## config.mk

```make
export PLATFORM = ihp-sg13g2
export DESIGN_NAME = ac97_link
export DESIGN_NICKNAME = d
export VERILOG_FILES = /design/src/rtl/ac97_pkg.sv /design/src/rtl/ac97_slot_shifter.sv /design/src/rtl/ac97_link.sv
export SDC_FILE = /design/constraint.sdc
export NUM_CORES = 1
export LEC_CHECK = 0
export ABC_AREA = 1
export BUFFER_PORTS_ARGS = -buffer_cell sg13g2_buf_2
export CAP_MARGIN = 15
export CORE_UTILIZATION = 35
export CTS_CLUSTER_DIAMETER = 60
export DETAILED_ROUTE_END_ITERATION = 8
export SYNTH_ARGS = -nofsm -noshare
export SYNTH_HDL_FRONTEND = slang
export SYNTH_HIERARCHICAL = 1
export SYNTH_SLANG_ARGS = --single-unit
```

## constraint.sdc

```tcl
create_clock -name clock -period 3.7 [get_ports clock]
set_input_delay 0 -clock clock [delete_from_list [all_inputs] [get_ports clock]]
set_output_delay 0 -clock clock [all_outputs]
set_load 0.05 [all_outputs]
```

## src/rtl/ac97_pkg.sv

```systemverilog
// ac97_pkg: shared constants for the AC'97 link engine.
//   Frame geometry (256 bits, 16-bit tag slot followed by twelve 20-bit slots,
//   MSB first), tag bit positions and the link FSM state type.
//   Ports: none (package).
package ac97_pkg;

    localparam int FRAME_LEN   = 256;
    localparam int CNT_W       = $clog2(FRAME_LEN);
    localparam int LAST_BIT    = FRAME_LEN - 1;
    localparam int SAMPLE_W    = 20;
    localparam int TAG_W       = 16;
    localparam int SLOT0_START = 0;

    // Tag bit indices (same meaning in both directions)
    localparam int TAG_READY = 15;
    localparam int TAG_SLOT1 = 14;
    localparam int TAG_SLOT2 = 13;
    localparam int TAG_SLOT3 = 12;
    localparam int TAG_SLOT4 = 11;

    typedef enum logic {
        ST_STARTUP = 1'b0,
        ST_RUN     = 1'b1
    } link_state_t;

    // First frame bit of data slot k (1..12)
    function automatic logic [CNT_W-1:0] slot_start(input int k);
        return CNT_W'(TAG_W + SAMPLE_W * (k - 1));
    endfunction

endpackage

```

## src/rtl/ac97_slot_shifter.sv

```systemverilog
// ac97_slot_shifter: 20-bit parallel-load, serial-out (MSB first) shift register.
//   clock    in   codec bit clock
//   reset_n  in   asynchronous active-low reset (register clears to 0)
//   load     in   load data this edge (wins over shift)
//   shift    in   shift left by one, zero fill
//   data     in   parallel load word
//   bit_out  out  current MSB, i.e. the bit presented on the serial line
module ac97_slot_shifter
    import ac97_pkg::*;
(
    input  logic                clock,
    input  logic                reset_n,
    input  logic                load,
    input  logic                shift,
    input  logic [SAMPLE_W-1:0] data,
    output logic                bit_out
);

    logic [SAMPLE_W-1:0] sr;

    always_ff @(posedge clock or negedge reset_n) begin
        if (!reset_n) begin
            sr <= '0;
        end else if (load) begin
            sr <= data;
        end else if (shift) begin
            sr <= {sr[SAMPLE_W-2:0], 1'b0};
        end
    end

    assign bit_out = sr[SAMPLE_W-1];

endmodule

```

## src/rtl/ac97_link.sv

```systemverilog
// ac97_link: AC'97 controller link engine, clocked by the codec BIT_CLK.
//   clock, reset_n            bit clock, async active-low reset
//   sync, sdata_out           frame sync and serial data to codec
//   sdata_in                  serial data from codec
//   left_out, right_out       PCM to send (slots 3/4), latched at frame start
//   ready                     one pulse per frame: left_in/right_in fresh, next samples wanted
//   left_in, right_in         received PCM (slots 3/4)
//   cmd_valid/rw/addr/data    register command request; cmd_ready pulses on acceptance
//   status_valid/addr/data    register read-back from the codec
//
// state   | meaning
// STARTUP | sync/sdata_out held low for STARTUP_CYCLES clocks after reset
// RUN     | frames running continuously until reset
module ac97_link
    import ac97_pkg::*;
#(
    parameter int STARTUP_CYCLES = 256
) (
    input  logic                clock,
    input  logic                reset_n,
    output logic                sync,
    output logic                sdata_out,
    input  logic                sdata_in,
    input  logic [SAMPLE_W-1:0] left_out,
    input  logic [SAMPLE_W-1:0] right_out,
    output logic                ready,
    output logic [SAMPLE_W-1:0] left_in,
    output logic [SAMPLE_W-1:0] right_in,
    input  logic                cmd_valid,
    input  logic                cmd_rw,
    input  logic [6:0]          cmd_addr,
    input  logic [15:0]         cmd_data,
    output logic                cmd_ready,
    output logic                status_valid,
    output logic [6:0]          status_addr,
    output logic [15:0]         status_data
);

    localparam int SU_W = $clog2(STARTUP_CYCLES + 1);

    link_state_t                 state;
    logic [SU_W-1:0]             startup_cnt;
    logic [CNT_W-1:0]            bit_cnt;
    logic [CNT_W-1:0]            next_cnt;
    logic                        run;
    logic                        frame_start;

    logic                        cmd_taken;
    logic                        cmd_rw_q;
    logic [6:0]                  cmd_addr_q;
    logic [15:0]                 cmd_data_q;
    logic [SAMPLE_W-1:0]         left_q;
    logic [SAMPLE_W-1:0]         right_q;

    logic [2*SAMPLE_W-2:0]       rx_sr;
    logic [2*SAMPLE_W-1:0]       rx_next;
    logic [TAG_READY:TAG_SLOT4]  rx_tag;
    logic [6:0]                  rx_addr;
    logic [15:0]                 rx_data;

    logic                        tx_load;
    logic [SAMPLE_W-1:0]         tx_word;

    assign run         = (state == ST_RUN);
    assign next_cnt    = bit_cnt + 1'b1;
    assign frame_start = run && (bit_cnt == CNT_W'(LAST_BIT));
    // Window of the last 40 received bits including the one sampled this edge
    assign rx_next     = {rx_sr, sdata_in};

    // The shifter output is the registered sdata_out, so each slot is loaded on
    // the edge that moves bit_cnt onto the slot's first bit. The tag is loaded
    // on the frame-start edge itself, hence it uses cmd_valid directly.
    always_comb begin
        tx_load = 1'b0;
        tx_word = '0;
        if (run) begin
            if (next_cnt == CNT_W'(SLOT0_START)) begin
                tx_load = 1'b1;
                tx_word = {1'b1, cmd_valid, cmd_valid, 2'b11, 11'b0, 4'b0};
            end else if (next_cnt == slot_start(1)) begin
                tx_load = 1'b1;
                tx_word = cmd_taken ? {cmd_rw_q, cmd_addr_q, 12'b0} : '0;
            end else if (next_cnt == slot_start(2)) begin
                tx_load = 1'b1;
                tx_word = (cmd_taken && !cmd_rw_q) ? {cmd_data_q, 4'b0} : '0;
            end else if (next_cnt == slot_start(3)) begin
                tx_load = 1'b1;
                tx_word = left_q;
            end else if (next_cnt == slot_start(4)) begin
                tx_load = 1'b1;
                tx_word = right_q;
            end else if (next_cnt == slot_start(5)) begin
                // zero load; zero fill keeps slots 5..12 silent
                tx_load = 1'b1;
            end
        end
    end

    ac97_slot_shifter u_tx (
        .clock   (clock),
        .reset_n (reset_n),
        .load    (tx_load),
        .shift   (run),
        .data    (tx_word),
        .bit_out (sdata_out)
    );

    always_ff @(posedge clock or negedge reset_n) begin
        if (!reset_n) begin
            state        <= ST_STARTUP;
            startup_cnt  <= '0;
            bit_cnt      <= '0;
            sync         <= 1'b0;
            ready        <= 1'b0;
            left_in      <= '0;
            right_in     <= '0;
            cmd_ready    <= 1'b0;
            status_valid <= 1'b0;
            status_addr  <= '0;
            status_data  <= '0;
            cmd_taken    <= 1'b0;
            cmd_rw_q     <= 1'b0;
            cmd_addr_q   <= '0;
            cmd_data_q   <= '0;
            left_q       <= '0;
            right_q      <= '0;
            rx_sr        <= '0;
            rx_tag       <= '0;
            rx_addr      <= '0;
            rx_data      <= '0;
        end else begin
            ready        <= 1'b0;
            cmd_ready    <= 1'b0;
            status_valid <= 1'b0;
            case (state)
                ST_STARTUP: begin
                    if (startup_cnt == SU_W'(STARTUP_CYCLES - 1)) begin
                        state   <= ST_RUN;
                        bit_cnt <= CNT_W'(LAST_BIT);
                        sync    <= 1'b1;
                    end else begin
                        startup_cnt <= startup_cnt + 1'b1;
                    end
                end
                ST_RUN: begin
                    bit_cnt <= next_cnt;
                    // high for bit 255 and tag bits 0..14: leads the tag by one clock
                    sync    <= (next_cnt == CNT_W'(LAST_BIT)) ||
                               (next_cnt <= CNT_W'(TAG_W - 2));
                    rx_sr   <= rx_next[2*SAMPLE_W-2:0];

                    if (frame_start) begin
                        left_q    <= left_out;
                        right_q   <= right_out;
                        cmd_taken <= cmd_valid;
                        cmd_ready <= cmd_valid;
                        if (cmd_valid) begin
                            cmd_rw_q   <= cmd_rw;
                            cmd_addr_q <= cmd_addr;
                            cmd_data_q <= cmd_data;
                        end
                    end

                    // whole tag just received: frame bit 0 (tag bit 15) sits at [15]
                    if (next_cnt == slot_start(1)) begin
                        rx_tag <= rx_next[TAG_READY:TAG_SLOT4];
                    end

                    // slots 1 and 2 fill the window: slot1 in [39:20], slot2 in [19:0]
                    if (next_cnt == slot_start(3)) begin
                        rx_addr <= rx_next[38:32];
                        rx_data <= rx_next[19:4];
                    end

                    // last slot-4 bit sampled this edge
                    if (next_cnt == slot_start(5)) begin
                        ready <= 1'b1;
                        if (rx_tag[TAG_SLOT3]) begin
                            left_in <= rx_next[2*SAMPLE_W-1:SAMPLE_W];
                        end
                        if (rx_tag[TAG_SLOT4]) begin
                            right_in <= rx_next[SAMPLE_W-1:0];
                        end
                        if (rx_tag[TAG_READY] && rx_tag[TAG_SLOT1] && rx_tag[TAG_SLOT2]) begin
                            status_valid <= 1'b1;
                            status_addr  <= rx_addr;
                            status_data  <= rx_data;
                        end
                    end
                end
                default: state <= ST_STARTUP;
            endcase
        end
    end

endmodule

```

==> results of run 1 <==
==> cells by family (layout without fill, tap and decap cells) <==
logic type,Yosys count,in the layout,synth area share (%)
muxes,57,57,5.59
DFF,237,237,62.7
AOI/OAI and AO/OA,178,178,8.92
xor gates and xnor gates,6,6,0.471
buffers and inverters,150,465,6.79
and+or+nand+nor,359,359,15.5
==> registers in the layout, summed over array words and instances, names as in the netlist, 5 cells and up <==
| name | flops |
|---|---|
| bit_cnt | 8 |
| startup_cnt | 9 |
| rx_tag | 5 |
| rx_data | 16 |
| left_in | 20 |
| rx_addr | 7 |
| cmd_addr_q | 7 |
| left_q | 20 |
| rx_sr | 39 |
| status_data | 16 |
| right_q | 20 |
| right_in | 20 |
| status_addr | 7 |
| u_tx/sr | 20 |
| cmd_data_q | 16 |
==> path summary, 6_finish.rpt <==
check | slack (ps) | startpoint | cells past startpoint | endpoint
setup / recovery | 1230 | bit_cnt[4]$_DFFE_PN0P_ | 14 | u_tx/sr[8]$_DFFE_PN0P_
hold / removal | 90 | reset_n | 2 | rx_sr[16]$_DFFE_PN0P_
setup reg to reg | 1230 | bit_cnt[4]$_DFFE_PN0P_ | 14 | u_tx/sr[8]$_DFFE_PN0P_
hold reg to reg | 280 | startup_cnt[8]$_DFFE_PN0P_ | 1 | startup_cnt[7]$_DFFE_PN0P_
max in group asynchronous | 2630 | reset_n | 6 | right_q[9]$_DFFE_PN0P_
min in group clock | 100 | cmd_valid | 5 | cmd_addr_q[0]$_DFFE_PN0P_
==> repair_timing <==
action                                 CTS  global route
hold buffers                            65             0
setup endpoints to repair                0             0
endpoints found under the hold margin   66             0
==> placed cells by master (no fill, tap or decap), drive strengths merged, types with 3 or more instances in the layout <==
cell	Yosys	routed
buf	57	298
dfrbpq	237	237
nand2	215	215
o21ai	138	138
inv	93	102
nand3	69	69
dlygate4sd3	0	65
mux2	57	57
nor2	34	34
a21oi	25	25
nor2b	17	17
a22oi	14	14
nand4	11	11
nor3	6	6
xnor2	5	5
nor4	3	3
==> per-stage QoR <==
stage,util [%],power (mW)
CTS,44.4,6.32
finish,44.4,6.29
global route,44.4,6.43
detailed placement,38.0,3.57
global placement,38.0,3.57
floorplan,-,3.50
==> cells in the mapped netlist, drive strengths merged <==
library cell	n
a21oi	25
a221oi	1
a22oi	14
and2	1
and3	1
buf	57
dfrbpq	237
inv	93
mux2	57
nand2	215
nand2b	1
nand3	69
nand4	11
nor2	34
nor2b	17
nor3	6
nor4	3
o21ai	138
or2	1
xnor2	5
xor2	1
==> layer usage <==
metal	vias to the layer above	track usage (%)
Metal5	-	0
Metal4	2	0.0184
Metal3	119	10.6
Metal2	3403	15.5
Metal1	4068	-
==> worst max-delay path, stage by stage, from the launching register on <==
cell	delay [ps]
dfrbpq_1	250
inv_1	90
nor3_1	160
nand4_1	390
nand2_2	140
nand3_1	280
nand2_1	110
nor3_1	60
nor2_1	150
buf_1	170
nor2_2	90
buf_1	160
buf_1	180
nand2_1	60
nand3_1	70
==> report_power, final <==
part | internal [mW] | switching (mW)
sequential | 3.46 | 0.00483
combinational | 0.0665 | 0.0537
clock | 1.87 | 0.825
==> area by class of cell <==
type,count,area share (%)
inverters,93,2.20
multi-input cells,600,24.4
repair buffers,310,13.4
clock buffers,53,9.38
clock inverters,9,0.307
flip-flops and latches,237,50.3
==> results.cfg, run 1 <==
[final_layout]
drive_gt1_share_pct = 15.9
stdcell_count = 1302
seq_area_sq_um = 11600
fillers = 3007
antennaDiodeCount = 0
multiInputGateArea_sq_um = 5640
nets = 1354
syn2layout_area_growth_pct = 24.7
fin_area_sq_um = 23100

[clock_tree]
cts.sinks = 237
cts_tree = done
cts_resized = 0
cts-buffers-inserted = 44
path_clk_slew_ps = 30
postCtsSetupRepairBufs = 0
ctsLongestPathBuffers = 3
insertion_delay_ps = 300
cts_root_buf = buf_8
cts_max_level = 3

[sta]
fin_crit_sh_pct = 66.8
finalClockSkew_ps = 9.83
slew_viol_final = 0
period_needed_ps = 2470
hold_viol_final = 0
fmax_mhz = 405
rsz0062_at_grt = no
setup_viol_count_final = 0
tightest_slew_ps = 406
max_slew_margin_pct = 83.8
drv_fanout = 0
hold_ws_ps = 93.5
setup_tns_ps = 0
layout_setup_ws_ps = 1230

[detailed_routing]
drt-initial-drc-count = 315
wl_metal4_um = 498
top_layer = Metal5
avgViaCountPerCell = 5.83
first_pass_iters = 4
drc = 0
wirelength_um = 34400
wl_metal3_um = 15900
wire_per_inst_um = 26.4
via_count = 7592
routedLengthmetal2_um = 18000
antenna_left = 0

[grt]
track_usage_pct = 6.41
overflow = 0
grt_pass1_vias = 7998
grt_pass1_wl_um = 53500
grt_max_degree = 9
antenna_found_initial = 0

[synthesis]
synth_nets = 1055
yosys.area.top_type = dfrbpq_1
synth_area_leaders = dfrbpq_1 63%, nand2_1 8.2%, o21ai_1 6.8%
syn_area_sq_um = 18500
ys_types = 29
yosys_warnings = 4
ys_seq_area_share_pct = 62.7
synth_top_area_share_pct = 62.7
ys_seq_elements = 237
postSynthCellCount = 987
syn_area_per_cell_sq_um = 18.8

[die]
tap_cells = 0
ios = 136
die-width_um = 265
initial_core_util_pct = 35.6
die_y_um = 265
rows = 60
die-area_sq_um = 70200
core-area_sq_um = 52000

[pwr]
ir_drop_mv = 5.84
leakagePower_nw = 1980
powerDensity_nw_per_um2 = 272

[setup_path]
cp.required_ps = 3880
setup.worst_path.class = reg2reg
cp-end-kind = flop
crit_fanout = 8
crit_arrival_ps = 2650
startpoint_type = flop

[place]
place_inst = 1175
gp_congestion = 0.521
pre_cts_ws_ps = 1290
io_buffers = 135
dp_hpwl_um = 25300
dpl_cell_area_sq_um = 19800

[outcome]
status = finished clean

[run]
drv_cap = 0

[hold_path]
hp-class = in2async
Note: power is estimated with default switching activity, not from simulation.
==> run 2, diff against run 1 <==
- clock period: 3.7 -> 2.14 ns (I/O delays scaled with it)
==> results.cfg, run 2 (same netlist as run 1, synthesis figures left out) <==
[sta]
rsz0062_at_grt = no
fmax_mhz = 515
setup_viol_count_final = 0
hold_ws_ps = 114
max_slew_margin_pct = 89.9
slew_viol_final = 0
finalClockSkew_ps = 9.01
tightest_slew_ps = 253
drv_fanout = 0
hold_viol_final = 0
fin_crit_sh_pct = 90.8
period_needed_ps = 1940
setup_tns_ps = 0
layout_setup_ws_ps = 197

[detailed_routing]
wire_per_inst_um = 26.0
drt-initial-drc-count = 253
antenna_left = 0
avgViaCountPerCell = 5.72
drc = 0
first_pass_iters = 4
via_count = 7533
wirelength_um = 34300

[final_layout]
finalCoreUtilization_pct = 44.5
top_register = rx_sr
fin_area_sq_um = 23200
final_common_cell = dfrbpq_1
stdcell_count = 1318
antennaDiodeCount = 0
syn2layout_area_growth_pct = 25.2
drive_gt1_share_pct = 16.4
most-common-layout-cells = 237 x dfrbpq_1, 209 x nand2_1, 144 x buf_2, 138 x o21ai_1, 117 x buf_1
nets = 1370
fillers = 2984
largest_register_ffs = 39

[hold_path]
hold_start = cmd_valid
hp-class = in2reg

[setup_path]
startpoint_type = flop
setup.worst_path.class = reg2reg
cp-startpoint = bit_cnt[2]$_DFFE_PN0P_
cp.required_ps = 2320
crit_chain = nand2_1, nor3_1, nand4_1, buf_1, a21oi_2, and2_1, nor3_1, nor2_1, buf_1, buf_1, nand2_1, nand3_1
cp_slowest_cell = nand4_1
cp-end-kind = flop
critical_path.most_common_cell = buf_1
cp_slowest_stage_delay_ps = 250
crit_fanout = 7
crit_arrival_ps = 2120
r2r-start = bit_cnt[2]$_DFFE_PN0P_

[grt]
grt_max_degree = 9
track_usage_pct = 6.40
antenna_found_initial = 0
grt_pass1_wl_um = 53500
grt_pass1_vias = 8134
overflow = 0

[die]
initial_core_util_pct = 35.6
ios = 136
die-area_sq_um = 70200
die_y_um = 265
core-area_sq_um = 52000
tap_cells = 0
die-width_um = 265
rows = 60

[place]
gp_congestion = 0.520
dp_hpwl_um = 25700
dpl_cell_area_sq_um = 19900
place_inst = 1192
pre_cts_ws_ps = 206
io_buffers = 135

[clock_tree]
cts-buffers-inserted = 42
path_clk_slew_ps = 20
insertion_delay_ps = 310
cts_tree = done
ctsLongestPathBuffers = 3
cts_root_buf = buf_8
cts_max_level = 3
cts.sinks = 237

[pwr]
powerDensity_nw_per_um2 = 463
leakagePower_nw = 1970
finalPower_mw = 10.7
ir_drop_mv = 20.7

[run]
drv_cap = 0

[outcome]
status = finished clean
==> run 2: per-layer routing <==
layer | wire length, um | GRT usage [%] | vias to the layer above
Metal3 | 15900 | 10.7 | 97
Metal5 | 0 | 0 | -
Metal2 | 17800 | 15.2 | 3328
Metal4 | 561 | 0.0676 | 0
Metal1 | - | - | 4108
==> run 2: report_power, final <==
part | switching [mW] | total, mW | internal [mW]
clock network | 1.42 | 4.52 | 3.10
registers | 0.00789 | 5.99 | 5.99
logic | 0.0927 | 0.209 | 0.116
total | 1.52 | 10.7 | 9.21
==> run 2: path summary, 6_finish.rpt <==
kind / to / slack (ps) / cells past startpoint
setup / recovery: u_tx/sr[18]$_DFFE_PN0P_ / 200 / 12
hold / removal: cmd_ready$_DFF_PN0_ / 110 / 4
setup reg to reg: u_tx/sr[18]$_DFFE_PN0P_ / 200 / 12
min in group asynchronous: status_data[11]$_DFFE_PN0P_ / 120 / 2
max in group asynchronous: rx_tag[11]$_DFFE_PN0P_ / 1400 / 4
hold reg to reg: startup_cnt[7]$_DFFE_PN0P_ / 270 / 1
==> run 2: cell type report <==
cell class	instances	area [sq um]	area share, %
clock buffers	50	2070	8.94
multi-input cells	600	5650	24.4
repair buffers	328	3250	14.0
clock inverters	10	76.2	0.329
inverters	93	508	2.19
flip-flops and latches	237	11600	50.1
==> run 2: critical path: cells and delay by family, from the launching register on <==
| family | cells | cell delay [ps] |
|---|---|---|
| AO/OA/AOI/OAI | 1 | 70 |
| buffers and inverters | 3 | 480 |
| flip-flops | 1 | 220 |
| AND/OR/NAND/NOR | 8 | 1050 |
==> run 2: timing repair <==
item | CTS | global route
hold buffers | 65 | 0
resized for setup | 0 | 3
endpoints found under the hold margin | 66 | 0
setup buffers | 0 | 1
endpoints found under the setup margin | 0 | 13
==> run 3, diff against run 2 <==
- ABC_AREA: 1 -> not set
- CORE_UTILIZATION: 35 -> 45
- PLACE_DENSITY: not set -> 0.69
- SKIP_CTS_REPAIR_TIMING: not set -> 1
==> results.cfg, run 3 <==
[outcome]
status = finished clean

[synthesis]
ys_seq_elements = 237
synth_area_leaders = dfrbpq_1 64%, mux2_1 23%, buf_8 1.5%
postSynthCellCount = 695
synth_most_common_cell = dfrbpq_1
yosys.area.top_type = dfrbpq_1
ys_types = 31
yosys_warnings = 4
synth_top_area_share_pct = 63.6
syn_area_sq_um = 18300
ys_seq_area_share_pct = 63.6
synth_nets = 763
ys_top_cells_by_count = 237 x dfrbpq_1, 228 x mux2_1, 26 x nand2_1
syn_area_per_cell_sq_um = 26.3
synth_flop_cell = dfrbpq_1

[detailed_routing]
drc = 0
wirelength_um = 29200
avgViaCountPerCell = 5.96
via_count = 5911
antenna_left = 0
wire_per_inst_um = 29.4
first_pass_iters = 4
drt-initial-drc-count = 231

[grt]
overflow = 0
metal3_usage_pct = 12.2
track_usage_pct = 6.68
metal2_usage_pct = 14.7
grt_util_metal4_pct = 0
grt_most_used_layer = Metal2
grt_pass1_wl_um = 43700
antenna_found_initial = 0
grt_pass1_vias = 6454
grt_max_degree = 9

[sta]
layout_setup_ws_ps = 489
setup_tns_ps = 0
hold_ws_ps = 86.6
drv_fanout = 0
rsz0062_at_grt = no
finalClockSkew_ps = 12.4
hold_viol_final = 0
max_slew_margin_pct = 86.4
tightest_slew_ps = 342
slew_viol_final = 0
fmax_mhz = 606
fin_crit_sh_pct = 77.2
setup_viol_count_final = 0
period_needed_ps = 1650

[place]
dp_hpwl_um = 21300
io_buffers = 135
dpl_cell_area_sq_um = 19400
gp_congestion = 0.549
pre_cts_ws_ps = 456

[clock_tree]
path_clk_slew_ps = 30
cts_max_level = 3
cts_tree = done
cts.sinks = 237
ctsLongestPathBuffers = 3
cts-buffers-inserted = 41
cts_root_buf = buf_8
insertion_delay_ps = 290

[die]
tap_cells = 0
core-area_sq_um = 39500
die_y_um = 236
die-area_sq_um = 55900
initial_core_util_pct = 46.2
rows = 52
ios = 136
die-width_um = 236

[final_layout]
seq_area_sq_um = 11600
fillers = 1909
syn2layout_area_growth_pct = 21.9
nets = 1054
multiInputGateArea_sq_um = 5810
top_register = rx_sr
fin_area_sq_um = 22300
drive_gt1_share_pct = 20.2
largest_register_ffs = 39
final_common_cell = dfrbpq_1
most-common-layout-cells = 237 x dfrbpq_1, 228 x mux2_1, 141 x buf_2, 85 x buf_1, 66 x dlygate4sd3_1
antennaDiodeCount = 0

[setup_path]
ff2ff_path_depth = 7
r2r-start = bit_cnt[6]$_DFFE_PN0P_
crit_fanout = 8
setup.worst_path.class = reg2reg
crit_arrival_ps = 1820
cp.required_ps = 2310
cp-startpoint = bit_cnt[6]$_DFFE_PN0P_
cp-end-kind = flop
startpoint_type = flop

[pwr]
ir_drop_mv = 10.1
leakagePower_nw = 1260
finalPower_mw = 9.97
powerDensity_nw_per_um2 = 448

[hold_path]
hold_start = cmd_valid
holdPathStages = 4
hp-class = in2reg

[run]
drv_cap = 0
## run 3: cell count changes after synthesis, sizes merged, moves of 22 or more
cell / change
inv: -77
nand3: -59
nor2: -22
nand2: -186
o21ai: -118
mux2: +171
## run 3: through the flow
step / cells / util [%]
floorplan: 695 / -
global placement: 877 / 49.2
detailed placement: 877 / 49.2
CTS: 926 / 53.6
global route: 992 / 56.3
finish: 992 / 56.3
## run 3: logic make-up after synthesis
| kind of cell | after synthesis | synth area share, % |
|---|---|---|
| flops | 237 | 63.6 |
| compound gates | 73 | 4.06 |
| mux | 228 | 22.7 |
| xor+xnor | 8 | 0.636 |
| buf+inv | 62 | 4.61 |
| simple gates | 87 | 4.47 |
## run 3: worst max-delay path, cell delays in order (launching register included)
cell and delay (ps):
dfrbpq_1 220, buf_1 160, nand4_1 240, nor3_2 140, buf_1 210, buf_1 160
buf_1 200, mux2_1 200
## run 3: final timing paths
path / endpoint / slack [ps]
min in group asynchronous: left_q[11]$_DFFE_PN0P_ / 330
hold reg to reg: startup_cnt[5]$_DFFE_PN0P_ / 270
max in group asynchronous: rx_tag[12]$_DFFE_PN0P_ / 1030
setup reg to reg: left_q[9]$_DFFE_PN0P_ / 490
hold / removal: u_tx/sr[17]$_DFFE_PN0P_ / 90
setup / recovery: left_q[9]$_DFFE_PN0P_ / 490
## run 3: metal layers
layer | part of all wire, % | routed length (um) | up-vias
Metal3 | 49 | 14200 | 48
Metal5 | 0.027 | 8 | -
Metal4 | 0.67 | 195 | 2
Metal1 | - | - | 3263
Metal2 | 51 | 14800 | 2598
## run 3: area by class of cell
class,count,area share [%]
Sequential cell,237,52.2
Clock buffer,42,7.58
Inverter,16,0.399
Timing Repair Buffer,294,13.5
Multi-Input combinational cell,396,26.1
Clock inverter,7,0.245
## run 3: report_power, final
| part | total [mW] | switching (mW) | internal (mW) |
|---|---|---|---|
| logic | 0.194 | 0.0858 | 0.108 |
| registers | 5.98 | 0.000285 | 5.98 |
| clock network | 3.80 | 1.27 | 2.53 |
